$ cat config.mk
export PLATFORM = ihp-sg13g2
export DESIGN_NAME = seg_scan_driver
export DESIGN_NICKNAME = d
export VERILOG_FILES = /design/src/rtl/seg_scan_driver.sv
export SDC_FILE = /design/constraint.sdc
export NUM_CORES = 1
export LEC_CHECK = 0
export BUFFER_PORTS_ARGS = -buffer_cell sg13g2_buf_4
export CELL_PAD_IN_SITES_DETAIL_PLACEMENT = 2
export CELL_PAD_IN_SITES_GLOBAL_PLACEMENT = 2
export CORE_ASPECT_RATIO = 0.6
export CORE_MARGIN = 18
export CORE_UTILIZATION = 42
export DETAILED_ROUTE_END_ITERATION = 8
export GPL_ROUTABILITY_DRIVEN = 1
export GPL_TIMING_DRIVEN = 1
export PLACE_DENSITY_LB_ADDON = 0.1
export SETUP_SLACK_MARGIN = 0.1
export SLEW_MARGIN = 20
export SYNTH_ARGS = -nofsm -noshare
export SYNTH_HDL_FRONTEND = slang
export SYNTH_SLANG_ARGS = --single-unit
$ cat constraint.sdc
create_clock -name clk -period 2.46 [get_ports clk]
set_input_delay 0 -clock clk [delete_from_list [all_inputs] [get_ports clk]]
set_output_delay 0 -clock clk [all_outputs]
set_load 0.01 [all_outputs]
$ cat src/rtl/seg_scan_driver.sv
// seg_scan_driver: two-digit multiplexed seven-segment driver with per-frame snapshot and blanking
module seg_scan_driver #(
  parameter int DIGIT_CYCLES   = 50000,
  parameter int BLANK_CYCLES   = 1000,
  parameter int SEG_ACTIVE_LOW = 1,
  parameter int AN_ACTIVE_LOW  = 1
) (
  input  logic        clk,
  input  logic        rst,
  input  logic [13:0] seg_in,
  output logic [6:0]  seg_out,
  output logic [1:0]  an,
  output logic        frame_tick
);
  localparam int MAXP = DIGIT_CYCLES > BLANK_CYCLES ? DIGIT_CYCLES : BLANK_CYCLES;
  localparam int CW = MAXP > 1 ? $clog2(MAXP) : 1;
  localparam logic [CW-1:0] DL = CW'(DIGIT_CYCLES - 1);
  localparam logic [CW-1:0] BL = CW'(BLANK_CYCLES > 0 ? BLANK_CYCLES - 1 : 0);
  localparam logic [6:0] SEG_X = SEG_ACTIVE_LOW != 0 ? 7'h7F : 7'h00;
  localparam logic [1:0] AN_X = AN_ACTIVE_LOW != 0 ? 2'b11 : 2'b00;
  localparam bit HAS_BLANK = BLANK_CYCLES > 0;
  typedef enum logic [1:0] {BLANK0, SHOW0, BLANK1, SHOW1} state_t;
  localparam state_t START = HAS_BLANK ? BLANK0 : SHOW0;
  state_t state_q, state_d;
  logic [CW-1:0] cnt_q, cnt_d;
  logic [13:0] lat_q, lat_d;
  logic fresh_q, last;
  logic [1:0] sel;
  logic [6:0] pat;
  // Next state, snapshot and output decode; fresh_q makes the first edge after a blank-less reset count as SHOW0 entry
  always_comb begin
    last = (state_q == BLANK0 || state_q == BLANK1) ? cnt_q == BL : cnt_q == DL;
    state_d = state_q;
    if (last)
      state_d = state_q == BLANK0 ? SHOW0 :
                state_q == SHOW0  ? (HAS_BLANK ? BLANK1 : SHOW1) :
                state_q == BLANK1 ? SHOW1 : (HAS_BLANK ? BLANK0 : SHOW0);
    cnt_d = last ? '0 : cnt_q + CW'(1);
    lat_d = (state_d == SHOW0 && (state_q != SHOW0 || fresh_q)) ? seg_in : lat_q;
    sel = state_d == SHOW0 ? 2'b01 : state_d == SHOW1 ? 2'b10 : 2'b00;
    pat = sel[0] ? lat_d[6:0] : sel[1] ? lat_d[13:7] : 7'h00;
  end
  // State, phase counter, latch and registered outputs aligned with the state register
  always_ff @(posedge clk or posedge rst) begin
    if (rst) begin
      state_q    <= START;
      cnt_q      <= '0;
      lat_q      <= '0;
      fresh_q    <= 1'b1;
      seg_out    <= SEG_X;
      an         <= AN_X;
      frame_tick <= 1'b0;
    end else begin
      state_q    <= state_d;
      cnt_q      <= cnt_d;
      lat_q      <= lat_d;
      fresh_q    <= 1'b0;
      seg_out    <= pat ^ SEG_X;
      an         <= sel ^ AN_X;
      frame_tick <= state_q == SHOW1 && last;
    end
  end
endmodule

**After elaboration in Yosys (flattened, before gate mapping)**

Index checks and enable logic that the tools add are counted.
W data, S select, Z words.

- Add/sub/neg operators: 1
- Multiply operators: 0
- Div/mod/pow operators: 0
- Magnitude comparators: 0
- Equal/unequal tests: 8
- Shifts and indexed selects: 0
- Muxes and demuxes: 11
- Bitwise operators: 2
- Reduce and logical (&&, ||, !) cells: 5

Operator list:

| operator | count |
|---|---|
| $add A16 B1 Y16 const B | 1 |
| $eq A16 B10 Y1 const B | 1 |
| $eq A16 B16 Y1 const B | 1 |
| $mux W16 | 1 |
| $mux W14 | 1 |
| $mux W7 | 2 |
| $mux W2 | 6 |
| $not A7 Y7 | 1 |
| $eq A2 B2 Y1 const B | 3 |
| $eq A2 B1 Y1 const B | 2 |
| $logic_and A1 B1 Y1 | 2 |
| $logic_not A2 Y1 | 1 |
| $logic_or A1 B1 Y1 | 2 |
| $ne A2 B1 Y1 const B | 1 |
| $not A2 Y2 | 1 |
| $mux W1 | 1 |

- Flip-flop bits (word level): 43
- Bits in latches: 0
- RAM bits: 0
- Bits in read-only memories: 0
- Input port bits: 16
- Output and inout bits: 10
- Logic and storage cells: 34
- Memories kept: 0

**Longest topological paths before layout**

Gate-level depths: netlist (run 1).

- Depth in word-level cells: 11
- Depth in mapped cells: 9
- Gate-level depth less buffers: 6

**Worst setup path after synthesis (run 1)**

Ideal clock, no wire load.

- Path kind: reg2reg
- From: register cnt_q[5]
- To: register lat_q[10]
- Setup time: 0.122 ns
- Arrival time: 1.176 ns
- Data required time: 2.338 ns
- Setup slack: 1.162 ns
- Stages on the path, launching flop included: 9
- Buffers on the path: 2
- Clock period less this slack: 1.298 ns
- Path through: dfrbpq_1 nor2_1 and4_1 a21oi_1 nor3_2 or2_1 buf_8 buf_8 mux2_1

- Word-level cells in the longest chain between the ends: 6
- Elaborated cells between the ends (all ways): 7
- Classes of those cells: eq/ne (3); mux (3); reduce/logical (1)

RTL lines:

| element | RTL line | text |
|---|---|---|
| start, declared | 25 | `logic [CW-1:0] cnt_q, cnt_d;` |
| start signal, assigned | 55 | `cnt_q <= cnt_d;` |
| $eq A16 B16 Y1 or $eq A16 B10 Y1 (tied branches) | 32 | `last = (state_q == BLANK0 \|\| state_q == BLANK1) ? cnt_q == BL : cnt_q == DL;` |
| $mux W1 * | 32 |  |
| $mux W2 * | 34 | `if (last)` |
| $eq A2 B1 Y1 * | 39 | `lat_d = (state_d == SHOW0 && (state_q != SHOW0 \|\| fresh_q)) ? seg_in : lat_q;` |
| $logic_and A1 B1 Y1 * | 39 |  |
| $mux W14 * | 39 |  |
| named net lat_d[10] | 26 | `logic [13:0] lat_q, lat_d;` |
| end signal, assigned | 56 | `lat_q <= lat_d;` |
| end, declared | 26 |  |

The timed path passes the listed nets; every way through them passes the cells marked *.

**Worst setup path after layout (run 1)**

- From: register cnt_q[11]
- To: register lat_q[7]

The elaborated chain is that of the path after synthesis.

==> results of run 1 <==
power breakdown:
group,internal (µW),switching [µW]
sequential,919,0.178
combinational,24.4,14.7
clock,141,160
total,1080,175
layout by cell type (no fill, tap or decap), types with 8 or more instances in the layout:
| cell | instances |
|---|---|
| buf_4 | 34 |
| a21oi_1 | 10 |
| inv_1 | 34 |
| o21ai_1 | 14 |
| xnor2_1 | 10 |
| dfrbpq_1 | 43 |
| dlygate4sd3_1 | 14 |
| nor2_1 | 13 |
| buf_1 | 12 |
| nand2_1 | 8 |
synthesized netlist by cell type (all sizes together):
cell type,n,share of area (%)
a21o,2,0.70
nor3,4,1.6
nor2b,1,0.25
tiehi,1,0.20
nand3,6,1.5
a221oi,7,2.8
a21oi,11,2.9
nand2b,1,0.25
and2,7,1.8
mux2,7,3.5
xor2,6,2.4
xnor2,10,4.0
nand2,8,1.6
buf,7,2.5
o21ai,14,3.5
and3,3,1.1
dfrbpq,43,58
nor2,13,2.6
or2,4,1.0
or3,1,0.35
and4,2,0.80
nand4,2,0.60
nor4,3,1.2
inv,29,4.4
state kept, by name, indices dropped and copies added, names as in the netlist:
name,cells
cnt_q,16
lat_q,14
seg_out,7
an,2
state_q,2
frame_tick,1
fresh_q,1
final timing paths:
check                                      end  cells after the start           startpoint
min in group clk            cnt_q[1]$_DFF_PP0_                      1   cnt_q[1]$_DFF_PP0_
hold reg to reg             cnt_q[1]$_DFF_PP0_                      1   cnt_q[1]$_DFF_PP0_
max in group asynchronous  cnt_q[13]$_DFF_PP0_                      4                  rst
setup reg to reg            lat_q[7]$_DFF_PP0_                      7  cnt_q[11]$_DFF_PP0_
setup / recovery            lat_q[7]$_DFF_PP0_                      7  cnt_q[11]$_DFF_PP0_
hold / removal              lat_q[8]$_DFF_PP0_                      2                  rst
stage by stage:
step | utilization (%) | std cells | hold WS, ps | instance area (µm²)
after floorplan | - | 192 | 115 | 3610
after global placement | 49.0 | 222 | 195 | 3970
after detailed placement | 49.0 | 222 | 199 | 3970
after CTS | 53.8 | 250 | 86.3 | 4350
after global routing | 53.8 | 250 | 121 | 4350
final | 53.8 | 250 | 99.9 | 4350
kinds of logic after synthesis:
family                 synth area share [%]
other                                 0.201
AO/OA/AOI/OAI                          9.96
flip-flops                             58.4
multiplexers                           3.52
XOR/XNOR                               6.44
buffers and inverters                  6.84
AND/OR/NAND/NOR                        14.6
layer usage:
layer | routed length [µm] | global-route usage, % | vias up
Metal1 | - | - | 777
Metal2 | 3610 | 15.4 | 711
Metal3 | 3410 | 10.6 | 4
Metal4 | 21 | 0.0866 | 0
Metal5 | 0 | 0 | -
area by class of cell:
| cell class | count | area [µm²] |
|---|---|---|
| Tie cell | 1 | 7.26 |
| Timing Repair Buffer | 51 | 679 |
| Clock buffer | 9 | 131 |
| Inverter | 29 | 158 |
| Clock inverter | 5 | 27.2 |
| Fill cell | 476 | 3740 |
| Sequential cell | 43 | 2110 |
| Multi-Input combinational cell | 112 | 1250 |
==> run summary, run 1 <==
Unique masters post-synth: 29
Post-CTS Resized: 0
Share of cells above drive strength 1: 15.6%
Reg2Reg Setup Slack: 630 ps
Most used cell, CP: buf_1
Maximum Capacitance Violations: 0
#FFs+latches synth: 43
Post-route setup TNS: 0 ps
Final wirelength: 7040 µm
CP delay by family, top: simple AND/OR/NAND/NOR gates
Final WS setup: 629 ps
Vias per inst: 5.97
Grt ovf: 0
Synth Net Count: 208
# port buffers: 25
CP cell instances: nor4_2 > nand3_1 > nor3_2 > or2_1 > buf_1 > buf_1 > mux2_1
Max-fanout violation count: 0
Die Y: 108 µm
Req. time, crit path: 2570 ps
Clk sinks: 43
DRT iter0 DRCs: 61
Core area: 8100 µm²
Crit Path Category: flop to flop
Post-CTS Setup Bufs: 0
Worst-margin pin slew: 421 ps
Total design power: 1260 µW
Global-route wire length before repair: 11600 µm
CTS tree: done
Pre-CTS setup slack: 669 ps
Fmax achieved: 546 MHz
Drt drc: 0
Max Fanout on Critical Path: 8
GRT Overall Usage: 6.36%
Startpoint Class: flop
Total number of vias: 1492
Later-pin clock latency in the skew report: 230 ps
Tcrit/Tclk final: 74.4%
Full die area: 16800 µm²
Avg Cell Area, Syn: 18.8 µm²
ANT nets after route: 0
CTS Root Cell: buf_4
ANT cells: 0
Initial antenna violation count: 0
Row cnt: 18
Pwr/cell area: 289 nW/µm²
Mapped Area: 3610 µm²
Clk buf depth: 2
HPWL Detailed: 5240 µm
Worst path bufs/invs: 2
Synthesis-to-finish area growth: 20.7%
H-tree Lvls: 3
Ys Warns: 1
Largest net degree at the start of global routing: 9
Period minus WS final: 1830 ps
Final setup viols: 0
Total Nets Final: 263
Die width: 156 µm
Critical path arrival: 1940 ps
RSZ-0062 raised after global routing: no
Final GP Congestion: 0.486
Skew final: 6.96 ps
Routed length per placed instance: 28.2 µm
Initial core utilization: 44.5%
Fin. max-slew vios: 0
Worst min-delay path class: primary input to asynchronous set/reset pin
Peak supply drop: 4.68 mV
Hold buffers post-CTS: 14
Final Hold Fails: 0
P_leak: 0.256 µW
Sequential share of the synthesized area: 58.4%
Outcome: finished, final reports clean
Vias in the first global route: 1766
Ports: 26
Slew margin rel.: 83.2%
Syn Inst Count: 192
CP max stage cell: nor3_2
Clock-pin transition on the worst setup and hold timing paths: 50 ps
CP peak stage delay: 290 ps
CP endpoint kind: flop
Drt pass-1 iters: 4
Num CTS Buffers: 9
Tap Cells: 0
No activity file was read; power rests on OpenSTA's default activity.
==> inputs of run 2 (changes only) <==
- CORE_UTILIZATION: 42 -> 39
- clock period: 2.46 -> 1.76 ns (I/O delays scaled with it)
==> run 2 against run 1 <==
  * Core utilization decreased by 4.5 points
  * Register-to-register slack worse by 430 ps
  * Setup slack got worse by 430 ps
  * Combinational power up 42%
  * Fmax up 17%
==> run summary, run 2 (synthesis results as in run 1) <==
Clk buf depth: 2 (unchanged)
Fin. max-slew vios: 0 (unchanged)
Post-CTS Setup Bufs: 0 (unchanged)
HPWL Detailed: 5600 µm (+6.9%)
Drt pass-1 iters: 4 (unchanged)
CP delay by family, top: simple AND/OR/NAND/NOR gates
Tcrit/Tclk final: 88.6% (+14 points)
Skew final: 6.70 ps (-0.260 ps)
Worst path bufs/invs: 1 (-1)
Final wirelength: 7440 µm (+5.6%)
Fmax achieved: 641 MHz (+17%)
Most flop-heavy register: cnt_q
CP endpoint kind: flop
Share of cells above drive strength 1: 16.2% (+0.61 points)
Worst min-delay path class: primary input to asynchronous set/reset pin
Sw Share: 14.0% (+0.086 points)
Post-place instance area: 3990 µm² (+0.55%)
Max reg flops: 16 (unchanged)
Maximum Capacitance Violations: 0 (unchanged)
Initial antenna violation count: 0 (unchanged)
Global-route wire length before repair: 11700 µm (+1.2%)
CTS Root Cell: buf_4
Die width: 160 µm (+2.9%)
Tap Cells: 0 (unchanged)
Vias per inst: 5.93 (-0.66%)
Clk sinks: 43 (unchanged)
Synthesis-to-finish area growth: 21.4%
Drt drc: 0 (unchanged)
Final GP Congestion: 0.521 (+7.2%)
Final setup viols: 0 (unchanged)
Leading cell type in the layout, fill and taps excluded: dfrbpq_1
DRT iter0 DRCs: 98 (+61%)
CP peak stage delay: 240 ps (-50 ps)
DR WL Metal4: 80 µm (+280%)
Startpoint Class: flop
Crit Path Category: flop to flop
Clk pwr share: 23.9% (about the same)
Sequential share of power: 73.0% (about the same)
Row cnt: 19 (+1)
Critical path arrival: 1680 ps (-260 ps)
CP max stage cell: dfrbpq_1
Metal3 routed WL: 3420 µm (+0.32%)
Max Fanout on Critical Path: 8 (unchanged)
RSZ-0062 raised after global routing: no
Grt ovf: 0 (unchanged)
Routed length per placed instance: 29.4 µm (+4.4%)
Full die area: 17700 µm² (+5.5%)
GRT Overall Usage: 6.17% (-0.18 points)
Core area: 8890 µm² (+9.8%)
Commonest cells after routing, fill and taps aside: dfrbpq_1, inv_1, buf_4
Share of power burned in combinational logic: 3.2% (about the same)
H-tree Lvls: 3 (unchanged)
Max-fanout violation count: 0 (unchanged)
Final Hold Fails: 0 (unchanged)
Post-route setup TNS: 0 ps (unchanged)
Total Nets Final: 266 (+1.1%)
Outcome: finished, final reports clean
Total number of vias: 1500 (+0.54%)
Vias in the first global route: 1682 (-4.8%)
CTS tree: done
ANT cells: 0 (unchanged)
Worst-margin pin slew: 326 ps (-94.9 ps)
ANT nets after route: 0 (unchanged)
CP cell instances: nor2_1 > and4_1 > a21o_1 > a21oi_2 > or2_2 > buf_2 > mux2_1
Die Y: 110 µm (+2.5%)
Top flop regs: cnt_q x16, lat_q x14, seg_out x7
Metal2 wire length: 3940 µm (+9.1%)
Later-pin clock latency in the skew report: 240 ps (about the same)
Initial core utilization: 40.6% (-4.0 points)
Fin area: 4380 µm² (+0.58%)
Switching power: 246 µW (+41%)
Peak supply drop: 4.49 mV (-4.1%)
# port buffers: 25 (unchanged)
Largest net degree at the start of global routing: 9 (unchanged)
Num CTS Buffers: 9 (unchanged)
P_leak: 0.302 µW (+18%)
Clock-pin transition on the worst setup and hold timing paths: 50 ps (about the same)
Req. time, crit path: 1880 ps (-690 ps)
Pwr/cell area: 402 nW/µm² (+39%)
Cell Int Power: 1520 µW (+40%)
Period minus WS final: 1560 ps (-271 ps)
Slew margin rel.: 87.0% (+3.8 points)
Ports: 26 (unchanged)
==> run 2: timing repair <==
item / in CTS / in global routing
setup endpoints to repair: 0 / 8
resized for setup: 0 / 2
hold buffers: 14 / 0
endpoints found under the hold margin: 20 / 0
==> run 2: worst paths after layout <==
path                                    startpoint                  end  slack [ps]  cells after the start
worst min register to register  cnt_q[0]$_DFF_PP0_   cnt_q[0]$_DFF_PP0_         300                      1
worst max register to register  cnt_q[5]$_DFF_PP0_  lat_q[12]$_DFF_PP0_         200                      7
min in group clk                cnt_q[0]$_DFF_PP0_   cnt_q[0]$_DFF_PP0_         300                      1
max in group asynchronous                      rst    fresh_q$_DFF_PP1_        1130                      4
worst max-delay path            cnt_q[5]$_DFF_PP0_  lat_q[12]$_DFF_PP0_         200                      7
worst min-delay path                           rst   cnt_q[1]$_DFF_PP0_          50                      2
==> run 2: power groups by stage <==
stage	logic [µW]	clock network (µW)	registers (µW)
after CTS	55.5	437	1280
final	55.7	421	1290
after floorplan	9.13	0	1300
after global placement	34.7	0	1300
after global routing	59.8	480	1280
after detailed placement	36.0	0	1300
==> run 2: worst register-to-register path: cells and delay by family, from the launching register on <==
family | cells | stage delay (ps)
DFF | 1 | 240
buffers and inverters | 1 | 160
and+or+nand+nor | 3 | 560
AOI/OAI and AO/OA | 2 | 330
muxes | 1 | 160
==> run 2: through the flow <==
step | power [µW] | setup WS (ps) | utilization [%] | hold WS, ps | instances
final | 1760 | 200 | 49.2 | 52.4 | 253
after global routing | 1820 | 104 | 49.2 | 34.6 | 253
after CTS | 1780 | 149 | 49.2 | 42.5 | 253
after detailed placement | 1340 | 155 | 44.9 | 197 | 225
after global placement | 1340 | 272 | 44.9 | 195 | 225
after floorplan | 1310 | 462 | - | 115 | 192
==> run 2: metal layers <==
metal | GRT usage, % | vias to the layer above | part of all wire, %
Metal1 | - | 786 | -
Metal2 | 14.9 | 704 | 53
Metal3 | 10.4 | 10 | 46
Metal4 | 0 | 0 | 1.1
Metal5 | 0 | - | 0
==> run 2: cell type report <==
type                       instances  area [µm²]
sequential                        43        2110
multi-input combinational        112        1250
fill                             555        4510
clock inverter                     5        27.2
timing repair buffer              54         702
clock buffer                       9         131
tie                                1        7.26
inverter                          29         158
==> inputs of run 3 (changes only) <==
- CORE_ASPECT_RATIO: 0.6 -> 0.8
- GPL_ROUTABILITY_DRIVEN: 1 -> unset
==> run 3 against run 2 <==
  * Combinational power is 3.6% lower
  * Critical endpoint is now lat_q[8]$_DFF_PP0_
  * Worst hold slack improved by 51 ps
  * Critical path depth unchanged
  * Critical path type unchanged
  * Die area decreased by 1.0%
  * Routed wire length down 8.3%
==> run summary, run 3 (synthesis results as in run 1) <==
Final setup viols: 0 (unchanged)
Outcome: finished, final reports clean
Global-route track usage on Metal4: 0% (unchanged)
Total number of vias: 1493 (-0.47%)
Largest net degree at the start of global routing: 9 (unchanged)
Share of cells above drive strength 1: 15.9% (-0.33 points)
Vias per inst: 5.92 (about the same)
Metal2 Resource Use GR: 14.6% (-0.30 points)
Post-CTS Resized: 0 (unchanged)
GRT Overall Usage: 5.84% (-0.33 points)
Slew margin rel.: 88.0% (+1.0 points)
Startpoint Class: flop
Pwr/cell area: 404 nW/µm² (+0.39%)
Clock-pin transition on the worst setup and hold timing paths: 50 ps (about the same)
Global-route wire length before repair: 11000 µm (-5.8%)
Most flop-heavy register: cnt_q
Max reg flops: 16 (unchanged)
Critical path arrival: 1660 ps (-20 ps)
Final GP Congestion: 0.477 (-8.5%)
Num CTS Buffers: 9 (unchanged)
Synthesis-to-finish area growth: 21.2%
Die width: 144 µm (-10%)
Routed length per placed instance: 27.1 µm (-7.9%)
Later-pin clock latency in the skew report: 240 ps (about the same)
Peak supply drop: 4.94 mV (+10%)
Clk pwr share: 24.1% (+0.2 points)
Ports: 26 (unchanged)
Metal3 Use GR: 9.39% (-0.97 points)
Die Y: 122 µm (+10%)
CP cell instances: nor2_1 > and4_1 > a21o_1 > a21oi_2 > or2_1 > buf_2 > mux2_1
HPWL Detailed: 4980 µm (-11%)
CTS tree: done
Crit Path Category: flop to flop
Req. time, crit path: 1880 ps (about the same)
Grt ovf: 0 (unchanged)
Tap Cells: 0 (unchanged)
Max-fanout violation count: 0 (unchanged)
Storage element area: 2110 µm² (unchanged)
Tcrit/Tclk final: 87.1% (-1.5 points)
Initial core utilization: 40.5% (about the same)
CP max stage cell: dfrbpq_1
Final Hold Fails: 0 (unchanged)
H-tree Lvls: 3 (unchanged)
DRT iter0 DRCs: 36 (-63%)
Switching power: 249 µW (+1.4%)
Full die area: 17500 µm² (-1.0%)
CP peak stage delay: 250 ps (about the same)
Worst-margin pin slew: 301 ps (-25.7 ps)
ANT cells: 0 (unchanged)
P_leak: 0.304 µW (+0.86%)
Sw Share: 14.1% (+0.17 points)
Hold WS: 103 ps (+50.8 ps)
Maximum Capacitance Violations: 0 (unchanged)
Worst min-delay path class: primary input to asynchronous set/reset pin
Post-route setup TNS: 0 ps (unchanged)
Post-CTS Setup Bufs: 0 (unchanged)
# port buffers: 25 (unchanged)
Drt pass-1 iters: 4 (unchanged)
Top flop regs: cnt_q x16, lat_q x14, seg_out x7
Clk buf depth: 2 (unchanged)
Initial antenna violation count: 0 (unchanged)
Vias in the first global route: 1705 (+1.4%)
RSZ-0062 raised after global routing: no
Leading cell type in the layout, fill and taps excluded: dfrbpq_1
Core area: 8900 µm² (about the same)
ANT nets after route: 0 (unchanged)
CTS Root Cell: buf_4
Skew final: 6.19 ps (-0.514 ps)
Fin. max-slew vios: 0 (unchanged)
Sequential share of power: 72.8% (-0.2 points)
Clk sinks: 43 (unchanged)
Fmax achieved: 652 MHz (+1.7%)
Max Fanout on Critical Path: 8 (unchanged)
# fillers: 545 (-1.8%)
Commonest cells after routing, fill and taps aside: dfrbpq_1, inv_1, buf_4
Drt drc: 0 (unchanged)
Share of power burned in combinational logic: 3.0% (-0.2 points)
CP endpoint kind: flop
Cell Int Power: 1520 µW (about the same)
GRT busiest layer: Metal2
Hold buffers post-CTS: 14 (unchanged)
Area occupied by multi-input gates: 1250 µm² (-0.14%)
Row cnt: 22 (+3)
Total Nets Final: 265 (-0.38%)
Final wirelength: 6820 µm (-8.3%)
Period minus WS final: 1530 ps (-26.5 ps)
run 3: layout make-up:
class,instances,area share (%)
Clock inverter,5,0.623
Inverter,29,3.61
Multi-Input combinational cell,112,28.5
Tie cell,1,0.166
Sequential cell,43,48.2
Clock buffer,9,2.99
Timing Repair Buffer,53,15.9
run 3: path summary, 6_finish.rpt:
path                                    startpoint                   end  slack, ps  cells after the start
worst min register to register  cnt_q[2]$_DFF_PP0_    cnt_q[2]$_DFF_PP0_        280                      1
worst max-delay path            cnt_q[5]$_DFF_PP0_    lat_q[8]$_DFF_PP0_        230                      7
max in group asynchronous                      rst  seg_out[4]$_DFF_PP1_       1100                      4
worst max register to register  cnt_q[5]$_DFF_PP0_    lat_q[8]$_DFF_PP0_        230                      7
min in group clk                cnt_q[2]$_DFF_PP0_    cnt_q[2]$_DFF_PP0_        280                      1
worst min-delay path                           rst  seg_out[6]$_DFF_PP1_        100                      2
run 3: metal layers:
metal	routed length [µm]	vias to the layer above
Metal5	0	-
Metal2	3790	695
Metal4	39	0
Metal1	-	787
Metal3	2990	11
run 3: worst max-delay path: cells and delay by family, from the launching register on:
family	cells	cell delay [ps]
buf+inv	1	200
simple gates	3	420
compound gates	2	370
mux	1	180
flops	1	250
run 3: metrics by stage:
| stage | setup WS (ps) | util, % | power (µW) | instances | cell area (µm²) |
|---|---|---|---|---|---|
| finish | 227 | 49.1 | 1770 | 252 | 4370 |
| global route | 120 | 49.1 | 1820 | 252 | 4370 |
| CTS | 240 | 49.1 | 1780 | 252 | 4370 |
| detailed placement | 263 | 44.8 | 1340 | 224 | 3980 |
| global placement | 335 | 44.8 | 1340 | 224 | 3980 |
| floorplan | 462 | - | 1310 | 192 | 3610 |
run 3: power by group through the flow:
stage / logic [µW] / registers [µW] / clock network (µW)
3_3_place_gp: 33.8 / 1300 / 0
2_1_floorplan: 9.13 / 1300 / 0
6_report: 53.7 / 1290 / 426
4_1_cts: 54.1 / 1290 / 436
5_1_grt: 58.1 / 1280 / 475
3_5_place_dp: 34.7 / 1300 / 0
